==> src/rtl/trans_matrix_loader.sv <==
// trans_matrix_loader: streams an N x N fixed-point transition matrix
// (row-major, valid/ready) into a register array that drives the
// stationary-state solver directly.
// Optional feature: define ROW_SUM_CHECK_EN to build the row-sum checker,
// which flags any row whose sum is further than ROW_SUM_TOL LSBs from 1.0.
// Without it, row_err is tied low and no accumulator is built.
// Parameter defaults match the project-wide definitions (16-bit entries,
// 8 fractional bits).
//
// state | meaning
// LOAD  | accepting entries, trans is partial
// DONE  | full matrix held, trans_valid high, input ignored

module trans_matrix_loader #(
  parameter int DATA_PREC      = 16,
  parameter int HIDDEN_STATES  = 4,
  parameter int RIGHT_DEC_BITS = 8,
  parameter int ROW_SUM_TOL    = 1
) (
  input  logic                                                 clk,
  input  logic                                                 rst,
  input  logic                                                 in_valid,
  input  logic [DATA_PREC-1:0]                                 in_data,
  output logic                                                 in_ready,
  input  logic                                                 reload,
  output logic [HIDDEN_STATES-1:0][HIDDEN_STATES-1:0][DATA_PREC-1:0] trans,
  output logic                                                 trans_valid,
  output logic                                                 row_err
);

  localparam int RC_W = $clog2(HIDDEN_STATES);
  localparam logic [RC_W-1:0] LAST = RC_W'(HIDDEN_STATES - 1);

  // N below 2, a negative tolerance, or 1.0 not fitting the row-sum width
  // would make the loader meaningless; stop at elaboration instead.
  if (HIDDEN_STATES < 2 || ROW_SUM_TOL < 0 ||
      RIGHT_DEC_BITS >= DATA_PREC + $clog2(HIDDEN_STATES)) begin : g_bad_params
    $error("trans_matrix_loader: illegal parameter combination");
  end

  typedef enum logic {LOAD = 1'b0, DONE = 1'b1} state_t;

  state_t          state, state_n;
  logic [RC_W-1:0] row, col;
  logic            accept;
  logic            last_entry;

  assign accept     = in_valid && in_ready;
  assign last_entry = (row == LAST) && (col == LAST);

  // State register
  always_ff @(posedge clk or posedge rst) begin
    if (rst) state <= LOAD;
    else     state <= state_n;
  end

  // Next state: reload always returns to LOAD; the final entry completes the matrix
  always_comb begin
    state_n = state;
    if (reload)
      state_n = LOAD;
    else if (state == LOAD && accept && last_entry)
      state_n = DONE;
  end

  // Outputs decoded from state; reload blocks acceptance in the same cycle
  always_comb begin
    in_ready    = (state == LOAD) && !reload;
    trans_valid = (state == DONE);
  end

  // Row/column write pointer, row-major with wrap
  always_ff @(posedge clk or posedge rst) begin
    if (rst) begin
      row <= '0;
      col <= '0;
    end else if (reload) begin
      row <= '0;
      col <= '0;
    end else if (accept) begin
      if (col == LAST) begin
        col <= '0;
        row <= (row == LAST) ? '0 : row + 1'b1;
      end else begin
        col <= col + 1'b1;
      end
    end
  end

  // Matrix storage; reload keeps old contents until they are overwritten
  always_ff @(posedge clk or posedge rst) begin
    if (rst)
      trans <= '0;
    else if (accept)
      trans[row][col] <= in_data;
  end

`ifdef ROW_SUM_CHECK_EN
  localparam int ACC_W = DATA_PREC + $clog2(HIDDEN_STATES);
  localparam logic [ACC_W:0] ONE = (ACC_W + 1)'(1) << RIGHT_DEC_BITS;
  localparam logic [ACC_W:0] TOL = (ACC_W + 1)'(ROW_SUM_TOL);

  logic [ACC_W-1:0] acc;
  logic [ACC_W:0]   row_sum;
  logic [ACC_W:0]   err_mag;
  logic             row_bad;

  // Sum including the entry being accepted, so the last entry is judged on its own edge
  always_comb begin
    row_sum = {1'b0, acc} + (ACC_W + 1)'(in_data);
    err_mag = (row_sum >= ONE) ? (row_sum - ONE) : (ONE - row_sum);
    row_bad = (err_mag > TOL);
  end

  // Per-row accumulator and sticky error flag
  always_ff @(posedge clk or posedge rst) begin
    if (rst) begin
      acc     <= '0;
      row_err <= 1'b0;
    end else if (reload) begin
      acc     <= '0;
      row_err <= 1'b0;
    end else if (accept) begin
      if (col == LAST) begin
        acc <= '0;
        if (row_bad) row_err <= 1'b1;
      end else begin
        acc <= row_sum[ACC_W-1:0];
      end
    end
  end
`else
  assign row_err = 1'b0;
`endif

endmodule

==> config.mk <==
export PLATFORM = ihp-sg13g2
export DESIGN_NAME = trans_matrix_loader
export DESIGN_NICKNAME = d
export VERILOG_FILES = /design/src/rtl/trans_matrix_loader.sv
export SDC_FILE = /design/constraint.sdc
export NUM_CORES = 1
export LEC_CHECK = 0
export BUFFER_PORTS_ARGS = -buffer_cell sg13g2_buf_1
export CAP_MARGIN = 30
export CORE_MARGIN = 20
export CORE_UTILIZATION = 40
export CTS_CLUSTER_DIAMETER = 80
export DETAILED_ROUTE_END_ITERATION = 8
export GPL_ROUTABILITY_DRIVEN = 0
export HOLD_SLACK_MARGIN = 0.05
export PLACE_DENSITY = 0.66
export SETUP_SLACK_MARGIN = 0.05
export SYNTH_ARGS = -nofsm -noshare
export SYNTH_HDL_FRONTEND = slang
export SYNTH_SLANG_ARGS = --single-unit
==> constraint.sdc <==
create_clock -name clk -period 5.7 [get_ports clk]
set_clock_uncertainty 0.15 [all_clocks]
set_input_delay 1.425 -clock clk [delete_from_list [all_inputs] [get_ports clk]]
set_output_delay 1.425 -clock clk [all_outputs]
set_load 0.02 [all_outputs]
==> results of run 1 <==
cell families after synthesis:
group                  synth area share
XOR/XNOR                        0.00150
other                          0.000375
multiplexers                      0.240
buffers and inverters            0.0712
AND/OR/NAND/NOR                  0.0241
AO/OA/AOI/OAI                   0.00187
flip-flops                        0.660
per-stage QoR:
stage	worst slack [ns]	hold WS (ns)	cells	total power (W)
3_3_place_gp	2.35	0.157	945	0.00308
5_1_grt	2.32	0.169	995	0.00486
3_5_place_dp	2.35	0.158	945	0.00308
4_1_cts	2.35	0.165	995	0.00477
6_report	2.36	0.161	995	0.00474
2_1_floorplan	1.69	0.187	630	0.00296
metal layers:
metal,GRT usage,vias to the layer above
Metal1,-,3121
Metal2,0.186,2813
Metal3,0.137,35
Metal4,0.00153,0
Metal5,0,-
state kept, by name (all words and copies together), names as in the netlist:
| name | flops |
|---|---|
| trans_valid | 1 |
| trans | 256 |
| row | 2 |
| col | 2 |
worst min path at each step:
stage               start         end  slack (ns)  cells after the start
3_3_place_gp   trans[252]  trans[252]        0.16                      1
3_5_place_dp    trans[58]   trans[58]        0.16                      1
6_report        trans[58]   trans[58]        0.16                      1
2_1_floorplan      col[0]      col[0]        0.19                      2
4_1_cts         trans[58]   trans[58]        0.16                      1
5_1_grt        trans[202]  trans[202]        0.17                      1
worst reg2reg max path: stages (launching register included):
cell and delay [ns]:
dfrbpq_1 0.22, nand2b_1 0.22, buf_1 0.19, nor4_2 0.30
buf_1 0.28, buf_1 0.27, mux2_1 0.21
cell type report:
type                       count  area [sq um]  area share
tie                            1          7.26    0.000318
sequential                   261         12800       0.560
multi-input combinational    294          5190       0.227
timing repair buffer         387          2810       0.123
inverter                       2          12.7    0.000556
clock buffer                  50          2050      0.0897
power breakdown:
part | switching (W) | internal (W)
registers | 0.0000549 | 0.00267
logic | 0.000200 | 0.000129
clock network | 0.000542 | 0.00114
cell usage in the layout (no fill, tap or decap), drive strengths merged, types with 2 or more instances in the layout:
cell type,Yosys,layout
nor2,3,3
a21oi,2,2
xor2,2,2
nand3b,2,2
nor4,8,8
mux2,256,256
buf,72,437
nand2,2,2
nand2b,5,5
or3,3,3
inv,2,2
nor3,6,6
or2,2,2
dfrbpq,261,261
o21ai,2,2
==> flow_summary_export.csv, run 1 <==
group,metric,value,unit
yosys,synth_top_area_frac,0.660,
finish,num_antenna_cells,0,
setup_path,ff2ff_path_depth,6,
die,die_w,260,um
place,hpwl,32300,um
setup_path,cpMostUsedCell,"buf_1",
drt,drc,0,
yosys,synthCells,630,
grt,antenna_found_initial,0,
yosys,synthTopCellsByCount,"dfrbpq_1, mux2_1, buf_8, buf_1, buf_4",
drt,wl,41000,um
drt,wl_per_cell,41.2,um
clocking,clock_path_buffers,3,
grt,grt_max_degree,9,
setup_path,slowest_delay,0.13,ns
grt,grt.overflow.total,0,
yosys,ys_seq_area_frac,0.660,
drt,ant_nets,0,
power,powerDensity,208,mW/mm^2
power,vdd_drop_max,2520,uV
setup_path,timing.reg2reg.setup_slack,3.75,ns
timing,grt_setup_unrepaired,"no",
drt,firstDrtPassIters,4,
yosys,synth_area_leader_cell,"dfrbpq_1",
grt,grt_pass1_wl,59900,um
setup_path,crit_buf_inv,2,
yosys,synthesis.area,0.0194,sq mm
setup_path,crit_cells,3,
clocking,cts.repair.resized,0,
setup_path,critPathSlowestCell,"buf_1",
clocking,cts_buffers,42,
setup_path,reg2reg_from,"trans_valid",
die,boundaryPins,279,
clocking,cts_tree,"done",
die,taps,0,
drt,highest_layer,"Metal4",
die,fp-row-count,57,
drt,via_count,5969,
setup_path,worstPathRequired,4.12,ns
run_status,status,"completed",
place,portBuffers,277,
timing,fin_crit,3.34,ns
clocking,clk_latency,0.30,ns
finish,syn_to_final_growth,18.0,%
grt,grt_use_total,0.0797,
setup_path,worstSetupPathType,"input pin to output port",
clocking,h-tree-depth,3,
yosys,synthesis.nets,650,
timing,drv_slew,0,
timing,hold_viol,0,
yosys,synth-seq-cells,261,
setup_path,path_cells,"buf_1 > nor2_1 > buf_1",
yosys,synth_cell_types,25,
timing,setup_viol,0,
clocking,clock_sinks,261,
yosys,postSynthAreaPerCell,30.7,sq um
setup_path,critPathLaunch,"reload",
power,p_leak,1700,nW
setup_path,path_max_fanout,8,
timing,fin_tns_setup,0,ns
grt,first_global_vias,6874,
die,core,0.0473,sq mm
timing,worst_slew_pin_slew,0.543,ns
setup_path,rr_endpoint,"trans[73]",
clocking,cts_root_buf,"buf_8",
die,die_h,260,um
timing,slew_headroom,0.784,
finish,fin_area,0.0229,sq mm
min_path,hold_class,"flip-flop to flip-flop",
yosys,yosys_warnings,1,
die,initial_utilization,0.410,
finish,fin_nets,1009,
setup_path,endpoint_kind,"output port",
clocking,cts_setup_buffers,0,
finish,final_util,0.484,
place,post_dp_cell_area,0.0208,sq mm
drt,route.metal4.wl,324,um
job,maxCapViolCount,0,
setup_path,crit_end,"in_ready",
setup_path,worst_ep_arrival_time,1.77,ns
finish,fillers,2491,
finish,drive_gt1_frac,0.0764,
clocking,ctsHoldBuffers,0,
yosys,synth_flop_cell,"dfrbpq_1",
drt,wl_metal2,21100,um
timing,fin_crit_sh,0.587,
yosys,synth_most_common_cell,"dfrbpq_1",
drt,dr_wl_metal3,19500,um
clocking,clk_pin_slew_worst_paths,0.03,ns
timing,fanout_violations,0,
drt,vias_per_cell,6.00,
yosys,synthTopCellsByArea,"dfrbpq_1, mux2_1, buf_8, buf_16, buf_4",
setup_path,worstSetupStartpointType,"input pin",
drt,drtIter0Drc,224,
setup_path,cp_top_family,"buffers and inverters",
die,die_area,0.0676,sq mm
timing,timing.fmax,0.299,GHz
Note: power is estimated with default switching activity, not from simulation.
==> inputs of run 2 (changes only) <==
Settings changed: PLACE_DENSITY 0.66 to not set.
Clock period 5.7 ns to 3.3 ns, I/O delays scaled along.
==> flow_summary_export.csv, run 2 (synthesized netlist as in run 1, its figures left out) <==
group,metric,value,unit
power,p_leak,1690,nW
clocking,clk_latency,0.30,ns
run_status,status,"completed",
setup_path,crit_end,"trans[81]",
finish,num_antenna_cells,0,
finish,drive_gt1_frac,0.0798,
job,maxCapViolCount,0,
grt,first_global_vias,6911,
setup_path,worst_ep_arrival_time,2.26,ns
timing,fin_crit_sh,0.678,
finish,fin_area,0.0229,sq mm
clocking,clock_sinks,261,
finish,final_util,0.485,
clocking,cts_root_buf,"buf_8",
setup_path,endpoint_kind,"flip-flop",
finish,top_regs,"trans: 256 flops, col: 2 flops, row: 2 flops",
die,die_area,0.0676,sq mm
setup_path,path_max_fanout,8,
timing,fanout_violations,0,
grt,antenna_found_initial,0,
timing,setup_viol,0,
drt,highest_layer,"Metal4",
place,portBuffers,277,
die,fp-row-count,57,
die,initial_utilization,0.410,
finish,syn_to_final_growth,18.5,%
setup_path,rr_endpoint,"trans[81]",
drt,drtIter0Drc,223,
min_path,whs_path_depth,1,
drt,drc,0,
clocking,clock_path_buffers,3,
timing,fin_crit,2.24,ns
timing,timing.fmax,0.447,GHz
grt,grt_use_total,0.0801,
drt,via_count,6053,
drt,wl_per_cell,41.5,um
die,die_h,260,um
timing,fin_tns_setup,0,ns
clocking,clk_pin_slew_worst_paths,0.02,ns
drt,ant_nets,0,
finish,fin_nets,1014,
drt,wl,41600,um
clocking,cts_tree,"done",
die,core,0.0473,sq mm
drt,wl_metal2,21500,um
clocking,ctsHoldBuffers,0,
drt,dr_wl_metal3,19700,um
drt,vias_per_cell,6.04,
die,boundaryPins,279,
setup_path,worstSetupPathType,"input pin to flip-flop",
place,hpwl,32800,um
clocking,cts_buffers,43,
timing,drv_slew,0,
timing,grt_setup_unrepaired,"no",
setup_path,ff2ff_path_depth,5,
setup_path,worstSetupStartpointType,"input pin",
grt,grt_pass1_wl,59900,um
power,powerDensity,360,mW/mm^2
clocking,cts.repair.resized,0,
die,die_w,260,um
finish,final_common_cell,"buf_1",
timing,hold_viol,0,
drt,route.metal4.wl,421,um
grt,grt.overflow.total,0,
place,post_dp_cell_area,0.0208,sq mm
min_path,hold_class,"flip-flop to flip-flop",
clocking,cts_setup_buffers,0,
setup_path,timing.reg2reg.setup_slack,1.45,ns
timing,worst_slew_pin_slew,0.674,ns
timing,slew_headroom,0.731,
clocking,h-tree-depth,3,
setup_path,critPathLaunch,"reload",
grt,grt_max_degree,9,
finish,largest_register_ffs,256,
drt,firstDrtPassIters,4,
die,taps,0,
finish,final_cell_mix,"buf_1, dfrbpq_1, mux2_1",
setup_path,reg2reg_from,"trans_valid",
finish,regMostFlops,"trans",
power,vdd_drop_max,3440,uV
setup_path,worstPathRequired,3.33,ns
-- run 2: final cells by class --
cell class | instances | area [sq um]
Clock inverter | 3 | 20.0
Multi-Input combinational cell | 294 | 5190
Clock buffer | 50 | 2070
Timing Repair Buffer | 391 | 2850
Fill cell | 2502 | 24300
Tie cell | 1 | 7.26
Inverter | 2 | 16.3
Sequential cell | 261 | 12800
-- run 2: how the worst min path moves through the flow --
stage               startpoint          to  slack [ns]
global placement    trans[247]  trans[247]        0.16
CTS                 trans[190]  trans[190]        0.16
floorplan               col[0]      col[0]        0.19
detailed placement  trans[237]  trans[237]        0.16
global route        trans[237]  trans[237]        0.17
finish               trans[75]   trans[75]        0.16
-- run 2: stage by stage --
stage	total power, W	instances	setup WS (ns)	hold WS, ns
finish	0.00825	1002	1.06	0.162
global route	0.00843	1002	0.934	0.168
CTS	0.00829	1002	1.03	0.164
detailed placement	0.00534	949	0.691	0.158
global placement	0.00534	949	0.725	0.157
floorplan	0.00510	630	0.972	0.187
-- run 2: worst max-delay path, cell delays in order --
cell and delay, ns:
buf_1 0.12, nand2b_2 0.18, buf_1 0.18, nor4_2 0.47
buf_1 0.29, mux2_1 0.20
-- run 2: where the power goes --
group,internal [W],switching [W],total (W)
sequential,0.00462,0.0000986,0.00472
clock,0.00200,0.000949,0.00295
combinational,0.000223,0.000355,0.000578
total,0.00684,0.00140,0.00825
-- run 2: routing by layer --
layer | global-route usage | up-vias
Metal5 | 0 | -
Metal4 | 0 | 0
Metal3 | 0.137 | 38
Metal2 | 0.188 | 2874
Metal1 | - | 3141
==> inputs of run 3 (changes only) <==
Clock period 3.3 ns to 2.2 ns, I/O delays scaled along.
==> flow_summary_export.csv, run 3 (synthesized netlist as in run 1, its figures left out) <==
group,metric,value,unit
run_status,status,"completed",
finish,num_antenna_cells,0,
finish,fin_nets,1031,
setup_path,worstSetupStartpointType,"input pin",
grt,first_global_vias,7048,
drt,via_count,6054,
grt,grt_pass1_wl,60100,um
clocking,cts_buffers,43,
clocking,clk_latency,0.30,ns
clocking,cts.repair.resized,0,
setup_path,worstSetupPathType,"input pin to flip-flop",
finish,final_common_cell,"buf_1",
finish,syn_to_final_growth,19.8,%
clocking,ctsHoldBuffers,0,
clocking,cts_tree,"done",
drt,ant_nets,0,
timing,hold_slack,0.160,ns
setup_path,endpoint_kind,"flip-flop",
die,taps,0,
setup_path,worst_ep_arrival_time,1.79,ns
place,post_dp_cell_area,0.0211,sq mm
drt,drtIter0Drc,171,
drt,firstDrtPassIters,4,
grt,grt_use_total,0.0800,
timing,timing.fmax,0.569,GHz
die,boundaryPins,279,
setup_path,path_max_fanout,8,
die,core,0.0473,sq mm
drt,wl_metal2,21100,um
power,p_leak,1690,nW
timing,worst_slew_pin_slew,0.499,ns
timing,slew_headroom,0.801,
clocking,clk_pin_slew_worst_paths,0.02,ns
die,die_area,0.0676,sq mm
drt,route.metal4.wl,346,um
timing,fin_tns_setup,0,ns
drt,wl,41400,um
setup_path,critPathLaunch,"reload",
finish,fin_area,0.0232,sq mm
power,total_power,0.0125,W
finish,drive_gt1_frac,0.0982,
grt,antenna_found_initial,0,
min_path,hp-start,"trans[143]",
finish,top_regs,"trans: 256 flops, col: 2 flops, row: 2 flops",
grt,grt.overflow.total,0,
clocking,clock_sinks,261,
grt,grt_max_degree,9,
clocking,cts_setup_buffers,0,
drt,dr_wl_metal3,19900,um
power,powerDensity,537,mW/mm^2
timing,drv_slew,0,
setup_path,rr_endpoint,"trans[1]",
finish,final_cells,1018,
clocking,clock_path_buffers,3,
min_path,min_to,"trans[143]",
setup_path,worstPathRequired,2.23,ns
drt,drc,0,
timing,setup_viol,0,
die,fp-row-count,57,
timing,fin_crit_sh,0.799,
finish,largest_register_ffs,256,
timing,grt_setup_unrepaired,"no",
die,die_h,260,um
job,maxCapViolCount,0,
min_path,hold_class,"flip-flop to flip-flop",
drt,wl_per_cell,40.7,um
setup_path,reg2reg_from,"trans_valid",
timing,fanout_violations,0,
die,initial_utilization,0.410,
die,die_w,260,um
power,vdd_drop_max,4650,uV
place,portBuffers,277,
place,dpl.cell_count,966,
timing,fin_crit,1.76,ns
timing,hold_viol,0,
min_path,whs_path_depth,1,
finish,regMostFlops,"trans",
place,hpwl,32900,um
clocking,cts_root_buf,"buf_8",
setup_path,timing.reg2reg.setup_slack,0.51,ns
finish,final_cell_mix,"buf_1, dfrbpq_1, mux2_1",
setup_path,ff2ff_path_depth,4,
drt,vias_per_cell,5.95,
clocking,h-tree-depth,3,
run 3: cell count changes in the layout (fill, tap and decap cells not counted), sizes merged:
cell	change
buf	+18
inv	-2
run 3: routing by layer:
metal   share of wire  global-route usage
Metal5              0                   0
Metal4         0.0084             0.00108
Metal3           0.48               0.139
Metal2           0.51               0.184
run 3: final cells by class:
type | instances | area [sq um]
multi-input combinational | 294 | 5190
fill | 2449 | 24100
sequential | 261 | 12800
clock buffer | 51 | 2120
tie | 1 | 7.26
timing repair buffer | 408 | 3080
clock inverter | 1 | 5.44
inverter | 2 | 16.3
run 3: through the flow:
step | setup slack [ns] | util
after CTS | 0.436 | 0.491
final | 0.441 | 0.491
after floorplan | 0.147 | -
after global placement | 0.126 | 0.446
after global routing | 0.352 | 0.491
after detailed placement | 0.112 | 0.446
run 3: where the power goes:
group	total, W	switching [W]	internal (W)
registers	0.00708	0.000151	0.00693
clock network	0.00450	0.00144	0.00306
logic	0.000885	0.000541	0.000344
total	0.0125	0.00213	0.0103
run 3: worst max-delay path by stage:
stage	to	slack (ns)	cells past startpoint
after floorplan	col[0]	0.15	1
after global placement	trans[5]	0.13	5
after detailed placement	trans[5]	0.11	5
after CTS	trans[1]	0.44	5
after global routing	trans[3]	0.35	5
final	trans[1]	0.44	5
run 3: critical path: stages:
cell    delay [ns]
buf_1         0.13
or2_1         0.26
nor4_2        0.46
buf_8         0.21
mux2_1        0.17
